<file path="src/rtl/dmem_arbiter.sv">
`default_nettype none
// ============================================================================
// Module   : dmem_arbiter
// Purpose  : Shares a single-port 512x32 data RAM (combinational read, write
//            on the rising edge) between the core load/store port (0) and the
//            program/debug loader port (1). Round-robin arbitration with a
//            bounded burst. Read data returns on a registered path one cycle
//            after the grant.
// Ports    : clk, rst                 - clock, async active-high reset
//            req/we/addr/wdata{0,1}   - requester inputs
//            gnt{0,1}                 - combinational grant (access this cycle)
//            rvalid/rdata{0,1}        - registered read return
//            ram_read/write/addr/wdata, ram_rdata - RAM side
// Revision : 1.0 - initial release
// ============================================================================
module dmem_arbiter #(
    parameter int ADDR_W = 9,
    parameter int BURST  = 4
) (
    input  logic              clk,
    input  logic              rst,
    input  logic              req0,
    input  logic              we0,
    input  logic [ADDR_W-1:0] addr0,
    input  logic [31:0]       wdata0,
    input  logic              req1,
    input  logic              we1,
    input  logic [ADDR_W-1:0] addr1,
    input  logic [31:0]       wdata1,
    output logic              gnt0,
    output logic              gnt1,
    output logic              rvalid0,
    output logic              rvalid1,
    output logic [31:0]       rdata0,
    output logic [31:0]       rdata1,
    output logic              ram_read,
    output logic              ram_write,
    output logic [ADDR_W-1:0] ram_addr,
    output logic [31:0]       ram_wdata,
    input  logic [31:0]       ram_rdata
);

    localparam int CNT_W = $clog2(BURST) + 1;
    localparam logic [CNT_W-1:0] c_BURST = CNT_W'(BURST);
    localparam logic [CNT_W-1:0] c_ONE   = CNT_W'(1);

    typedef enum logic [1:0] {
        S_IDLE = 2'd0,
        S_OWN0 = 2'd1,
        S_OWN1 = 2'd2
    } state_t;

    state_t           r_fsm_q;
    state_t           w_fsm_d;
    logic [CNT_W-1:0] r_cnt_q;
    logic [CNT_W-1:0] w_cnt_d;
    logic             r_last_q;
    logic             w_last_d;
    logic             r_rvalid0_q;
    logic             w_rvalid0_d;
    logic             r_rvalid1_q;
    logic             w_rvalid1_d;
    logic [31:0]      r_rdata0_q;
    logic [31:0]      w_rdata0_d;
    logic [31:0]      r_rdata1_q;
    logic [31:0]      w_rdata1_d;

    logic             w_arb0;
    logic             w_arb1;
    logic             w_gnt0;
    logic             w_gnt1;
    logic [CNT_W-1:0] w_cnt_inc;

    // Saturating increment of the burst counter.
    assign w_cnt_inc = (r_cnt_q < c_BURST) ? (r_cnt_q + c_ONE) : c_BURST;

    // ------------------------------------------------------------------------
    // Arbitration: next state, counter, last-granted port and raw grants.
    // ------------------------------------------------------------------------
    always_comb begin
        w_fsm_d  = r_fsm_q;
        w_cnt_d  = r_cnt_q;
        w_last_d = r_last_q;
        w_arb0   = 1'b0;
        w_arb1   = 1'b0;
        case (r_fsm_q)
            S_IDLE: begin
                if (req0 && req1) begin
                    // Tie from idle: the port not granted most recently wins.
                    w_arb0 = r_last_q;
                    w_arb1 = ~r_last_q;
                end else begin
                    w_arb0 = req0;
                    w_arb1 = req1;
                end
                if (w_arb0) begin
                    w_fsm_d = S_OWN0;
                    w_cnt_d = c_ONE;
                end else if (w_arb1) begin
                    w_fsm_d = S_OWN1;
                    w_cnt_d = c_ONE;
                end
            end
            S_OWN0: begin
                if (req0 && ((r_cnt_q < c_BURST) || !req1)) begin
                    w_arb0  = 1'b1;
                    w_cnt_d = w_cnt_inc;
                end else if (req1) begin
                    w_arb1  = 1'b1;
                    w_fsm_d = S_OWN1;
                    w_cnt_d = c_ONE;
                end else begin
                    w_fsm_d = S_IDLE;
                    w_cnt_d = '0;
                end
            end
            S_OWN1: begin
                if (req1 && ((r_cnt_q < c_BURST) || !req0)) begin
                    w_arb1  = 1'b1;
                    w_cnt_d = w_cnt_inc;
                end else if (req0) begin
                    w_arb0  = 1'b1;
                    w_fsm_d = S_OWN0;
                    w_cnt_d = c_ONE;
                end else begin
                    w_fsm_d = S_IDLE;
                    w_cnt_d = '0;
                end
            end
            default: begin
                w_fsm_d = S_IDLE;
                w_cnt_d = '0;
            end
        endcase
        if (w_arb0) begin
            w_last_d = 1'b0;
        end else if (w_arb1) begin
            w_last_d = 1'b1;
        end
    end

    // Grants are combinational; suppress them while reset is asserted so the
    // RAM sees no access even mid-cycle.
    assign w_gnt0 = w_arb0 & ~rst;
    assign w_gnt1 = w_arb1 & ~rst;

    // ------------------------------------------------------------------------
    // RAM drive: muxed from the granted port, all zero with no grant.
    // ------------------------------------------------------------------------
    always_comb begin
        ram_read  = 1'b0;
        ram_write = 1'b0;
        ram_addr  = '0;
        ram_wdata = '0;
        if (w_gnt0) begin
            ram_read  = ~we0;
            ram_write = we0;
            ram_addr  = addr0;
            ram_wdata = we0 ? wdata0 : 32'h0;
        end else if (w_gnt1) begin
            ram_read  = ~we1;
            ram_write = we1;
            ram_addr  = addr1;
            ram_wdata = we1 ? wdata1 : 32'h0;
        end
    end

    // ------------------------------------------------------------------------
    // Read return path: capture on a granted read, rvalid pulses one cycle.
    // ------------------------------------------------------------------------
    always_comb begin
        w_rvalid0_d = w_gnt0 & ~we0;
        w_rvalid1_d = w_gnt1 & ~we1;
        w_rdata0_d  = w_rvalid0_d ? ram_rdata : r_rdata0_q;
        w_rdata1_d  = w_rvalid1_d ? ram_rdata : r_rdata1_q;
    end

    always_ff @(posedge clk or posedge rst) begin
        if (rst) begin
            r_fsm_q     <= S_IDLE;
            r_cnt_q     <= '0;
            r_last_q    <= 1'b1;
            r_rvalid0_q <= 1'b0;
            r_rvalid1_q <= 1'b0;
            r_rdata0_q  <= 32'h0;
            r_rdata1_q  <= 32'h0;
        end else begin
            r_fsm_q     <= w_fsm_d;
            r_cnt_q     <= w_cnt_d;
            r_last_q    <= w_last_d;
            r_rvalid0_q <= w_rvalid0_d;
            r_rvalid1_q <= w_rvalid1_d;
            r_rdata0_q  <= w_rdata0_d;
            r_rdata1_q  <= w_rdata1_d;
        end
    end

    assign gnt0    = w_gnt0;
    assign gnt1    = w_gnt1;
    assign rvalid0 = r_rvalid0_q;
    assign rvalid1 = r_rvalid1_q;
    assign rdata0  = r_rdata0_q;
    assign rdata1  = r_rdata1_q;

endmodule
`default_nettype wire
</file>
<file path="config.mk">
export PLATFORM = ihp-sg13g2
export DESIGN_NAME = dmem_arbiter
export DESIGN_NICKNAME = d
export VERILOG_FILES = /design/src/rtl/dmem_arbiter.sv
export SDC_FILE = /design/constraint.sdc
export NUM_CORES = 1
export LEC_CHECK = 0
export BUFFER_PORTS_ARGS = -buffer_cell sg13g2_buf_2
export CORE_UTILIZATION = 30
export CTS_BUF_LIST = sg13g2_buf_16
export CTS_CLUSTER_DIAMETER = 40
export DETAILED_ROUTE_END_ITERATION = 12
export SYNTH_ARGS = -nofsm -noshare
export SYNTH_HDL_FRONTEND = slang
export SYNTH_SLANG_ARGS = --single-unit
</file>
<file path="constraint.sdc">
create_clock -name clk -period 2.8 [get_ports clk]
set_clock_uncertainty 0.1 [all_clocks]
set_input_delay 0.28 -clock clk [delete_from_list [all_inputs] [get_ports clk]]
set_output_delay 0.28 -clock clk [all_outputs]
set_load 0.05 [all_outputs]
</file>
==> results.json, run 1 <==
{
  "drt-total-wl_um": 19700,
  "synth_xor_area_share_pct": 0,
  "crit_family": "simple AND/OR/NAND/NOR gates",
  "design.die.area_mm2": 0.0350,
  "grt.total_usage_pct": 7.33,
  "wl_metal4_um": 797,
  "fin_nets": 740,
  "switching_share_pct": 33.8,
  "drive_gt1_share_pct": 39.9,
  "worst_path_largest_cell_delay_ns": 0.43,
  "start_util_pct": 31.0,
  "portBuffers": 230,
  "r2r-start": "r_cnt_q[2]",
  "die_h_um": 187,
  "yosys.area_share.simple_pct": 13.2,
  "crit_type": "reg2out",
  "synth_comb_area_leader": "multiplexers",
  "clock-sinks": 72,
  "cts_buffers": 17,
  "finalSetupTns_ns": 0,
  "combPwrFrac_pct": 35.8,
  "hold-worst-slack_ns": 0.166,
  "grt_pass1_wl_um": 28300,
  "post_cts.repair.setup_buffers": 0,
  "crit_fanout": 8,
  "p_switching_mw": 1.82,
  "cp_data_arrival_time_ns": 1.83,
  "yosysSeqAreaShare_pct": 50.9,
  "total_power_mw": 5.40,
  "synthMuxAreaShare_pct": 17.3,
  "ant_nets": 0,
  "io_pins": 231,
  "cellInternalPower_mw": 3.57,
  "cts.clk_slew.worst_paths_ns": 0.02,
  "vias": 3657,
  "synthCells": 353,
  "syn_nets": 473,
  "timing.hold.worst.class": "in2reg",
  "setup_viol": 0,
  "fin_area_mm2": 0.00964,
  "pwr-share-seq_pct": 41.1,
  "drc_errors": 0,
  "cp.required_ns": 2.42,
  "ys_ff_latch": 72,
  "cts_hold_buf": 0,
  "critPathMostFrequentCell": "buf_2",
  "p_leak_nw": 868,
  "first_pass_iters": 4,
  "antennaDiodeCount": 0,
  "max_cap_violations": 0,
  "ir_worst_vdd_mv": 9.64,
  "wl_per_cell_um": 31.5,
  "relSlewSlack_pct": 81.8,
  "root_buffer": "buf_16",
  "start_kind": "flop",
  "synth_cell_types": 25,
  "grt_max_degree": 17,
  "period_minus_slack_ns": 2.21,
  "final_max_slew_viol_count": 0,
  "syn_area_mm2": 0.00693,
  "period_share_pct": 79.0,
  "coreArea_mm2": 0.0224,
  "overflow": 0,
  "cts_resized": 0,
  "ys_warn_count": 1,
  "startpoint": "r_cnt_q[2]",
  "placementRows": 39,
  "dr_wl_metal3_um": 8090,
  "antenna_found_initial": 0,
  "insertion_delay_ns": 0.21,
  "cts_tree": "built",
  "grt_pass1_vias": 3786,
  "status": "finished with violations",
  "drt_iter0_drc": 154,
  "violations": "fanout limit",
  "nFillCells": 1350,
  "cts_htree_levels": 4,
  "max-clock-path-buffers": 2,
  "cp-end-kind": "output pin",
  "crit_slowest_cell": "nand4_1",
  "gp_congestion": 0.632,
  "worst_pin_slew_ns": 0.456,
  "rsz0062_at_grt": "false",
  "die_x_um": 187,
  "crit_buf_inv": 3,
  "crit_chain": "mux2_1 > nand2_1 > nand4_1 > buf_2 > buf_1 > o21ai_1 > buf_2",
  "tapCellCount": 0,
  "pwr-share-clk_pct": 23.1,
  "hold_viol": 0,
  "p_per_area_mw_per_mm2": 560,
  "dpl.hpwl_um": 16500,
  "area_delta_synth_final_pct": 39.0,
  "place_area_mm2": 0.00882,
  "hp-start": "ram_rdata[13]",
  "drt-metal2-wl_um": 10800,
  "syn_avg_cell_area_um2": 19.6,
  "routed_via_density": 5.84,
  "max_freq_mhz": 452,
  "fanout_violations": 1,
  "synth_compound_gate_area_share_pct": 7.09
}
[worst register-to-register path, stage by stage (launching register included)]
cell      delay [ns]
dfrbpq_1        0.26
mux2_1          0.21
or3_1           0.20
nand4_1         0.09
buf_1           0.16
buf_1           0.26
buf_1           0.27
mux2_1          0.21
[metal layers]
metal   up-vias  GRT usage [%]  part of all wire [%]
Metal1     1858              -                     -
Metal5        -              0                     0
Metal3      113           10.5                    41
Metal2     1686           19.5                    55
Metal4        0          0.270                   4.0
[cell families after synthesis]
family,count (synthesis)
flip-flops,72
AO/OA/AOI/OAI,53
AND/OR/NAND/NOR,87
multiplexers,66
buffers and inverters,75
[worst paths after layout]
path / end / slack [ns] / cells after the start
hold reg to reg: rdata0[13] / 0.21 / 1
hold / removal: rdata0[13] / 0.17 / 2
min in group asynchronous: rdata0[1] / 0.33 / 2
max in group asynchronous: rdata0[10] / 1.33 / 6
setup / recovery: ram_wdata[14] / 0.59 / 7
setup reg to reg: rdata0[21] / 0.92 / 7
[metrics by stage]
| stage | setup slack [ns] | instances | utilization [%] |
|---|---|---|---|
| 2_1_floorplan | 0.347 | 353 | - |
| 3_5_place_dp | 0.710 | 601 | 39.5 |
| 3_3_place_gp | 0.774 | 601 | 39.5 |
| 5_1_grt | 0.462 | 626 | 43.1 |
| 4_1_cts | 0.554 | 626 | 43.1 |
| 6_report | 0.588 | 626 | 43.1 |
[registers in the layout, indices dropped and copies added, names as in the netlist]
| signal | flops |
|---|---|
| rdata0 | 32 |
| rvalid1 | 1 |
| rdata1 | 32 |
| rvalid0 | 1 |
| r_cnt_q | 3 |
| r_last_q | 1 |
| r_fsm_q | 2 |
[area by class of cell]
cell class	count	area, µm²	area share, %
multi-input combinational	206	2600	27.0
sequential	72	3530	36.6
inverter	40	220	2.28
timing repair buffer	283	2470	25.7
clock buffer	17	771	8.00
clock inverter	8	43.5	0.452
[power by group through the flow]
| stage | sequential (mW) | clock (mW) | combinational (mW) |
|---|---|---|---|
| 2_1_floorplan | 2.95 | 0 | 0.639 |
| 3_3_place_gp | 2.22 | 0 | 1.93 |
| 3_5_place_dp | 2.23 | 0 | 1.95 |
| 4_1_cts | 2.23 | 1.27 | 1.96 |
| 5_1_grt | 2.26 | 1.30 | 2.03 |
| 6_report | 2.22 | 1.24 | 1.93 |
[cell usage after synthesis]
cell type	instances	share of area, %
nor4_1	2	0.31
a22oi_1	3	0.47
or3_1	2	0.37
mux2_1	66	17
a21oi_2	1	0.21
nand4_1	53	8.3
buf_1	17	1.8
o21ai_1	37	4.8
dfrbpq_1	72	51
nand3b_1	4	0.73
buf_16	6	3.9
buf_2	6	0.79
nor2b_1	3	0.39
and3_1	1	0.18
and2_1	1	0.13
a21oi_1	12	1.6
and4_1	3	0.63
nand2_1	6	0.63
nand2b_1	3	0.39
nand3_1	5	0.65
nor2_1	4	0.42
inv_2	1	0.10
buf_4	1	0.21
inv_1	39	3.1
buf_8	5	1.7
[cells in the final DEF, fill, tap and decap left out, drive strengths merged, types with 2 or more instances in the layout]
cell / netlist / final
nor2b: 3 / 3
nand2: 6 / 6
buf: 35 / 300
mux2: 66 / 66
nand3: 5 / 5
nand2b: 3 / 3
and4: 3 / 3
nand4: 53 / 53
nor2: 4 / 4
nand3b: 4 / 4
nor4: 2 / 2
a22oi: 3 / 3
a21oi: 13 / 13
o21ai: 37 / 37
or3: 2 / 2
inv: 40 / 48
dfrbpq: 72 / 72
(Power assumes the default switching activity.)
==> run 2, diff against run 1 <==
clock period = 2.2 ns   (was 2.8 ns; I/O delays follow)
==> results.json, run 2 (synthesis gave the netlist of run 1 again) <==
{
  "status": "finished with violations",
  "violations": "fanout limit",
  "start_kind": "flop",
  "antennaDiodeCount": 0,
  "drt_iter0_drc": 217,
  "grt.total_usage_pct": 7.29,
  "grt_pass1_wl_um": 28200,
  "max-clock-path-buffers": 2,
  "metal4_usage_pct": 0.0770,
  "crit_family": "buffers and inverters",
  "max_cap_violations": 0,
  "io_pins": 231,
  "tapCellCount": 0,
  "fanout_violations": 1,
  "crit_slowest_cell": "and3_1",
  "relSlewSlack_pct": 83.4,
  "ant_nets": 0,
  "first_pass_iters": 4,
  "max_freq_mhz": 492,
  "routed_via_density": 5.88,
  "drt-total-wl_um": 19700,
  "grt.busiest_layer": "Metal2",
  "cts.clk_slew.worst_paths_ns": 0.02,
  "placementRows": 39,
  "fin_nets": 742,
  "r2r-start": "r_cnt_q[2]",
  "portBuffers": 230,
  "cp.required_ns": 1.88,
  "crit_chain": "buf_1 > a21oi_2 > and3_1 > buf_1 > buf_1 > nand4_1 > o21ai_1 > buf_2",
  "hold_viol": 0,
  "ir_worst_vdd_mv": 6.03,
  "vias": 3695,
  "die_h_um": 187,
  "finalSetupTns_ns": 0,
  "total_power_mw": 6.88,
  "coreArea_mm2": 0.0224,
  "drc_errors": 0,
  "hp-start": "ram_rdata[29]",
  "metal2_usage_pct": 17.7,
  "globalRoutemetal3Util_pct": 11.9,
  "drive_gt1_share_pct": 40.4,
  "start_util_pct": 31.0,
  "cts_htree_levels": 4,
  "cts_buffers": 17,
  "cp-end-kind": "output pin",
  "crit_fanout": 8,
  "root_buffer": "buf_16",
  "worst_path_largest_cell_delay_ns": 0.24,
  "area_delta_synth_final_pct": 39.4,
  "die_x_um": 187,
  "mostFrequentLayoutCell": "buf_2",
  "antenna_found_initial": 0,
  "cts_hold_buf": 0,
  "grt_max_degree": 17,
  "final_cell_mix": "233 x buf_2, 72 x dfrbpq_1, 66 x mux2_1",
  "critPathMostFrequentCell": "buf_1",
  "rsz0062_at_grt": "false",
  "cp_data_arrival_time_ns": 1.71,
  "wl_per_cell_um": 31.4,
  "p_leak_nw": 864,
  "clock-sinks": 72,
  "insertion_delay_ns": 0.21,
  "crit_type": "reg2out",
  "overflow": 0,
  "grt_pass1_vias": 3761,
  "timing.hold.worst.class": "in2reg",
  "worst_pin_slew_ns": 0.416,
  "period_minus_slack_ns": 2.03,
  "dpl.hpwl_um": 16300,
  "period_share_pct": 92.4,
  "cts_tree": "built",
  "crit_buf_inv": 4,
  "post_cts.repair.setup_buffers": 0,
  "design.die.area_mm2": 0.0350,
  "startpoint": "r_fsm_q[1]",
  "cts_resized": 0,
  "final_max_slew_viol_count": 0,
  "setup_viol": 0,
  "p_per_area_mw_per_mm2": 712,
  "gp_congestion": 0.651
}
-- run 2: worst paths after layout --
path / endpoint / slack, ns / depth (start not counted)
min in group asynchronous: rdata0[3] / 0.36 / 3
min: rdata1[29] / 0.11 / 2
max in group asynchronous: rdata0[17] / 1.01 / 5
max: ram_wdata[9] / 0.17 / 8
min reg2reg: rdata1[11] / 0.21 / 1
max reg2reg: rdata1[21] / 0.44 / 6
-- run 2: worst register-to-register path, stage delays in order (launching register included) --
cell and delay [ns]:
dfrbpq_1 0.25, mux2_1 0.20, nand2_1 0.11, and4_1 0.38, buf_4 0.21, buf_2 0.17
mux2_1 0.20
-- run 2: cell type report --
class | count | area (µm²)
timing repair buffer | 285 | 2500
multi-input combinational | 206 | 2600
sequential | 72 | 3530
clock buffer | 17 | 771
clock inverter | 8 | 43.5
inverter | 40 | 221
fill | 1362 | 12700
-- run 2: power by group --
part | internal [mW] | switching, mW | total, mW
Clock | 1.12 | 0.463 | 1.59
Sequential | 2.62 | 0.215 | 2.83
Combinational | 0.814 | 1.65 | 2.46
-- run 2: metal layers --
| metal | wire length, µm | share of wire, % | vias to the layer above |
|---|---|---|---|
| Metal1 | - | - | 1859 |
| Metal2 | 10300 | 52 | 1721 |
| Metal3 | 8950 | 45 | 113 |
| Metal4 | 488 | 2.5 | 2 |
| Metal5 | 1 | 0.0051 | - |
-- run 2: stage by stage --
| stage | instances | hold WS [ns] | setup WS (ns) | util [%] | instance area, µm² |
|---|---|---|---|---|---|
| floorplan | 353 | 0.191 | 0.449 | - | 6930 |
| global placement | 603 | 0.208 | 0.427 | 39.6 | 8850 |
| detailed placement | 603 | 0.210 | 0.404 | 39.6 | 8850 |
| CTS | 628 | 0.0846 | 0.164 | 43.2 | 9660 |
| global route | 628 | 0.0869 | 0.0331 | 43.2 | 9660 |
| finish | 628 | 0.109 | 0.166 | 43.2 | 9660 |
==> run 3, diff against run 2 <==
RECOVER_POWER = 50   (was unset)
==> results.json, run 3 (synthesis gave the netlist of run 1 again) <==
{
  "cp-end-kind": "output pin",
  "clock-sinks": 72,
  "p_leak_nw": 865,
  "worst_pin_slew_ns": 0.417,
  "drt_iter0_drc": 181,
  "max_freq_mhz": 493,
  "cts_buffers": 17,
  "crit_slowest_cell": "and3_1",
  "cp_data_arrival_time_ns": 1.71,
  "drt-total-wl_um": 19600,
  "cts_hold_buf": 0,
  "drt-metal2-wl_um": 10100,
  "dr_wl_metal3_um": 8920,
  "die_x_um": 187,
  "mostFrequentLayoutCell": "buf_2",
  "portBuffers": 230,
  "ir_worst_vdd_mv": 5.22,
  "hold-worst-slack_ns": 0.109,
  "placementRows": 39,
  "coreArea_mm2": 0.0224,
  "insertion_delay_ns": 0.21,
  "post_cts.repair.setup_buffers": 0,
  "finalSetupTns_ns": 0,
  "io_pins": 231,
  "grt_pass1_wl_um": 28200,
  "crit_fanout": 8,
  "first_pass_iters": 4,
  "grt.total_usage_pct": 7.29,
  "crit_buf_inv": 4,
  "fanout_violations": 1,
  "antenna_found_initial": 0,
  "antennaDiodeCount": 0,
  "cts_tree": "built",
  "vias": 3704,
  "crit_family": "buffers and inverters",
  "fin_ws_ns": 0.172,
  "cp.required_ns": 1.88,
  "cts_resized": 0,
  "wl_metal4_um": 553,
  "start_util_pct": 31.0,
  "worst_path_largest_cell_delay_ns": 0.25,
  "period_share_pct": 92.2,
  "grt_pass1_vias": 3761,
  "timing.hold.worst.class": "in2reg",
  "area_delta_synth_final_pct": 37.6,
  "wl_per_cell_um": 31.2,
  "crit_chain": "buf_1 > a21oi_2 > and3_1 > buf_1 > buf_1 > nand4_1 > o21ai_1 > buf_2",
  "period_minus_slack_ns": 2.03,
  "dpl.hpwl_um": 16300,
  "final_max_slew_viol_count": 0,
  "setup_viol": 0,
  "drc_errors": 0,
  "relSlewSlack_pct": 83.4,
  "cts.clk_slew.worst_paths_ns": 0.02,
  "max-clock-path-buffers": 2,
  "cts_htree_levels": 4,
  "p_per_area_mw_per_mm2": 705,
  "place_ws_ns": 0.404,
  "start_kind": "flop",
  "overflow": 0,
  "place_area_mm2": 0.00885,
  "max_cap_violations": 0,
  "gp_congestion": 0.651,
  "grt_max_degree": 17,
  "status": "finished with violations",
  "routed_via_density": 5.90,
  "rsz0062_at_grt": "false",
  "final_cell_mix": "166 x buf_2, 118 x buf_1, 72 x dfrbpq_1",
  "root_buffer": "buf_16",
  "hold_viol": 0,
  "crit_type": "reg2out",
  "ant_nets": 0,
  "violations": "fanout limit",
  "drive_gt1_share_pct": 29.6,
  "fin_area_mm2": 0.00954,
  "design.die.area_mm2": 0.0350,
  "critPathMostFrequentCell": "buf_1",
  "die_h_um": 187,
  "fin_nets": 742,
  "tapCellCount": 0
}
## run 3: cell count changes in the layout (fill, tap and decap cells not counted)
cell	change
inv_2	-1
inv_1	+1
buf_1	+67
buf_2	-67
## run 3: final cells by class
cell class / instances / area [µm²]
timing repair buffer: 285 / 2380
sequential: 72 / 3530
inverter: 40 / 220
clock inverter: 8 / 43.5
fill: 1384 / 12800
multi-input combinational: 206 / 2600
clock buffer: 17 / 771
## run 3: layer usage
layer   global-route usage (%)  share of wire (%)  vias to the layer above
Metal4                  0.0770                2.8                        2
Metal5                       0             0.0051                        -
Metal1                       -                  -                     1860
Metal3                    11.9                 45                      120
Metal2                    17.7                 52                     1722
## run 3: worst paths after layout
| check | start | to | slack (ns) | depth (start not counted) |
|---|---|---|---|---|
| setup / recovery | r_fsm_q[1] | ram_wdata[9] | 0.17 | 8 |
| hold / removal | ram_rdata[29] | rdata1[29] | 0.11 | 2 |
| setup reg to reg | r_cnt_q[2] | rdata1[21] | 0.46 | 6 |
| hold reg to reg | rdata1[11] | rdata1[11] | 0.21 | 1 |
| max in group asynchronous | rst | rdata0[17] | 0.95 | 5 |
| min in group asynchronous | rst | rdata0[3] | 0.42 | 3 |
## run 3: metrics by stage
stage | cells | power (mW) | util, %
2_1_floorplan | 353 | 4.57 | -
3_5_place_dp | 603 | 5.32 | 39.6
4_1_cts | 628 | 6.93 | 43.2
5_1_grt | 628 | 6.98 | 42.7
3_3_place_gp | 603 | 5.28 | 39.6
6_report | 628 | 6.73 | 42.7
## run 3: where the power goes
part / internal (mW) / switching (mW) / total [mW]
logic: 0.685 / 1.64 / 2.33
clock network: 1.12 / 0.460 / 1.58
registers: 2.62 / 0.203 / 2.82
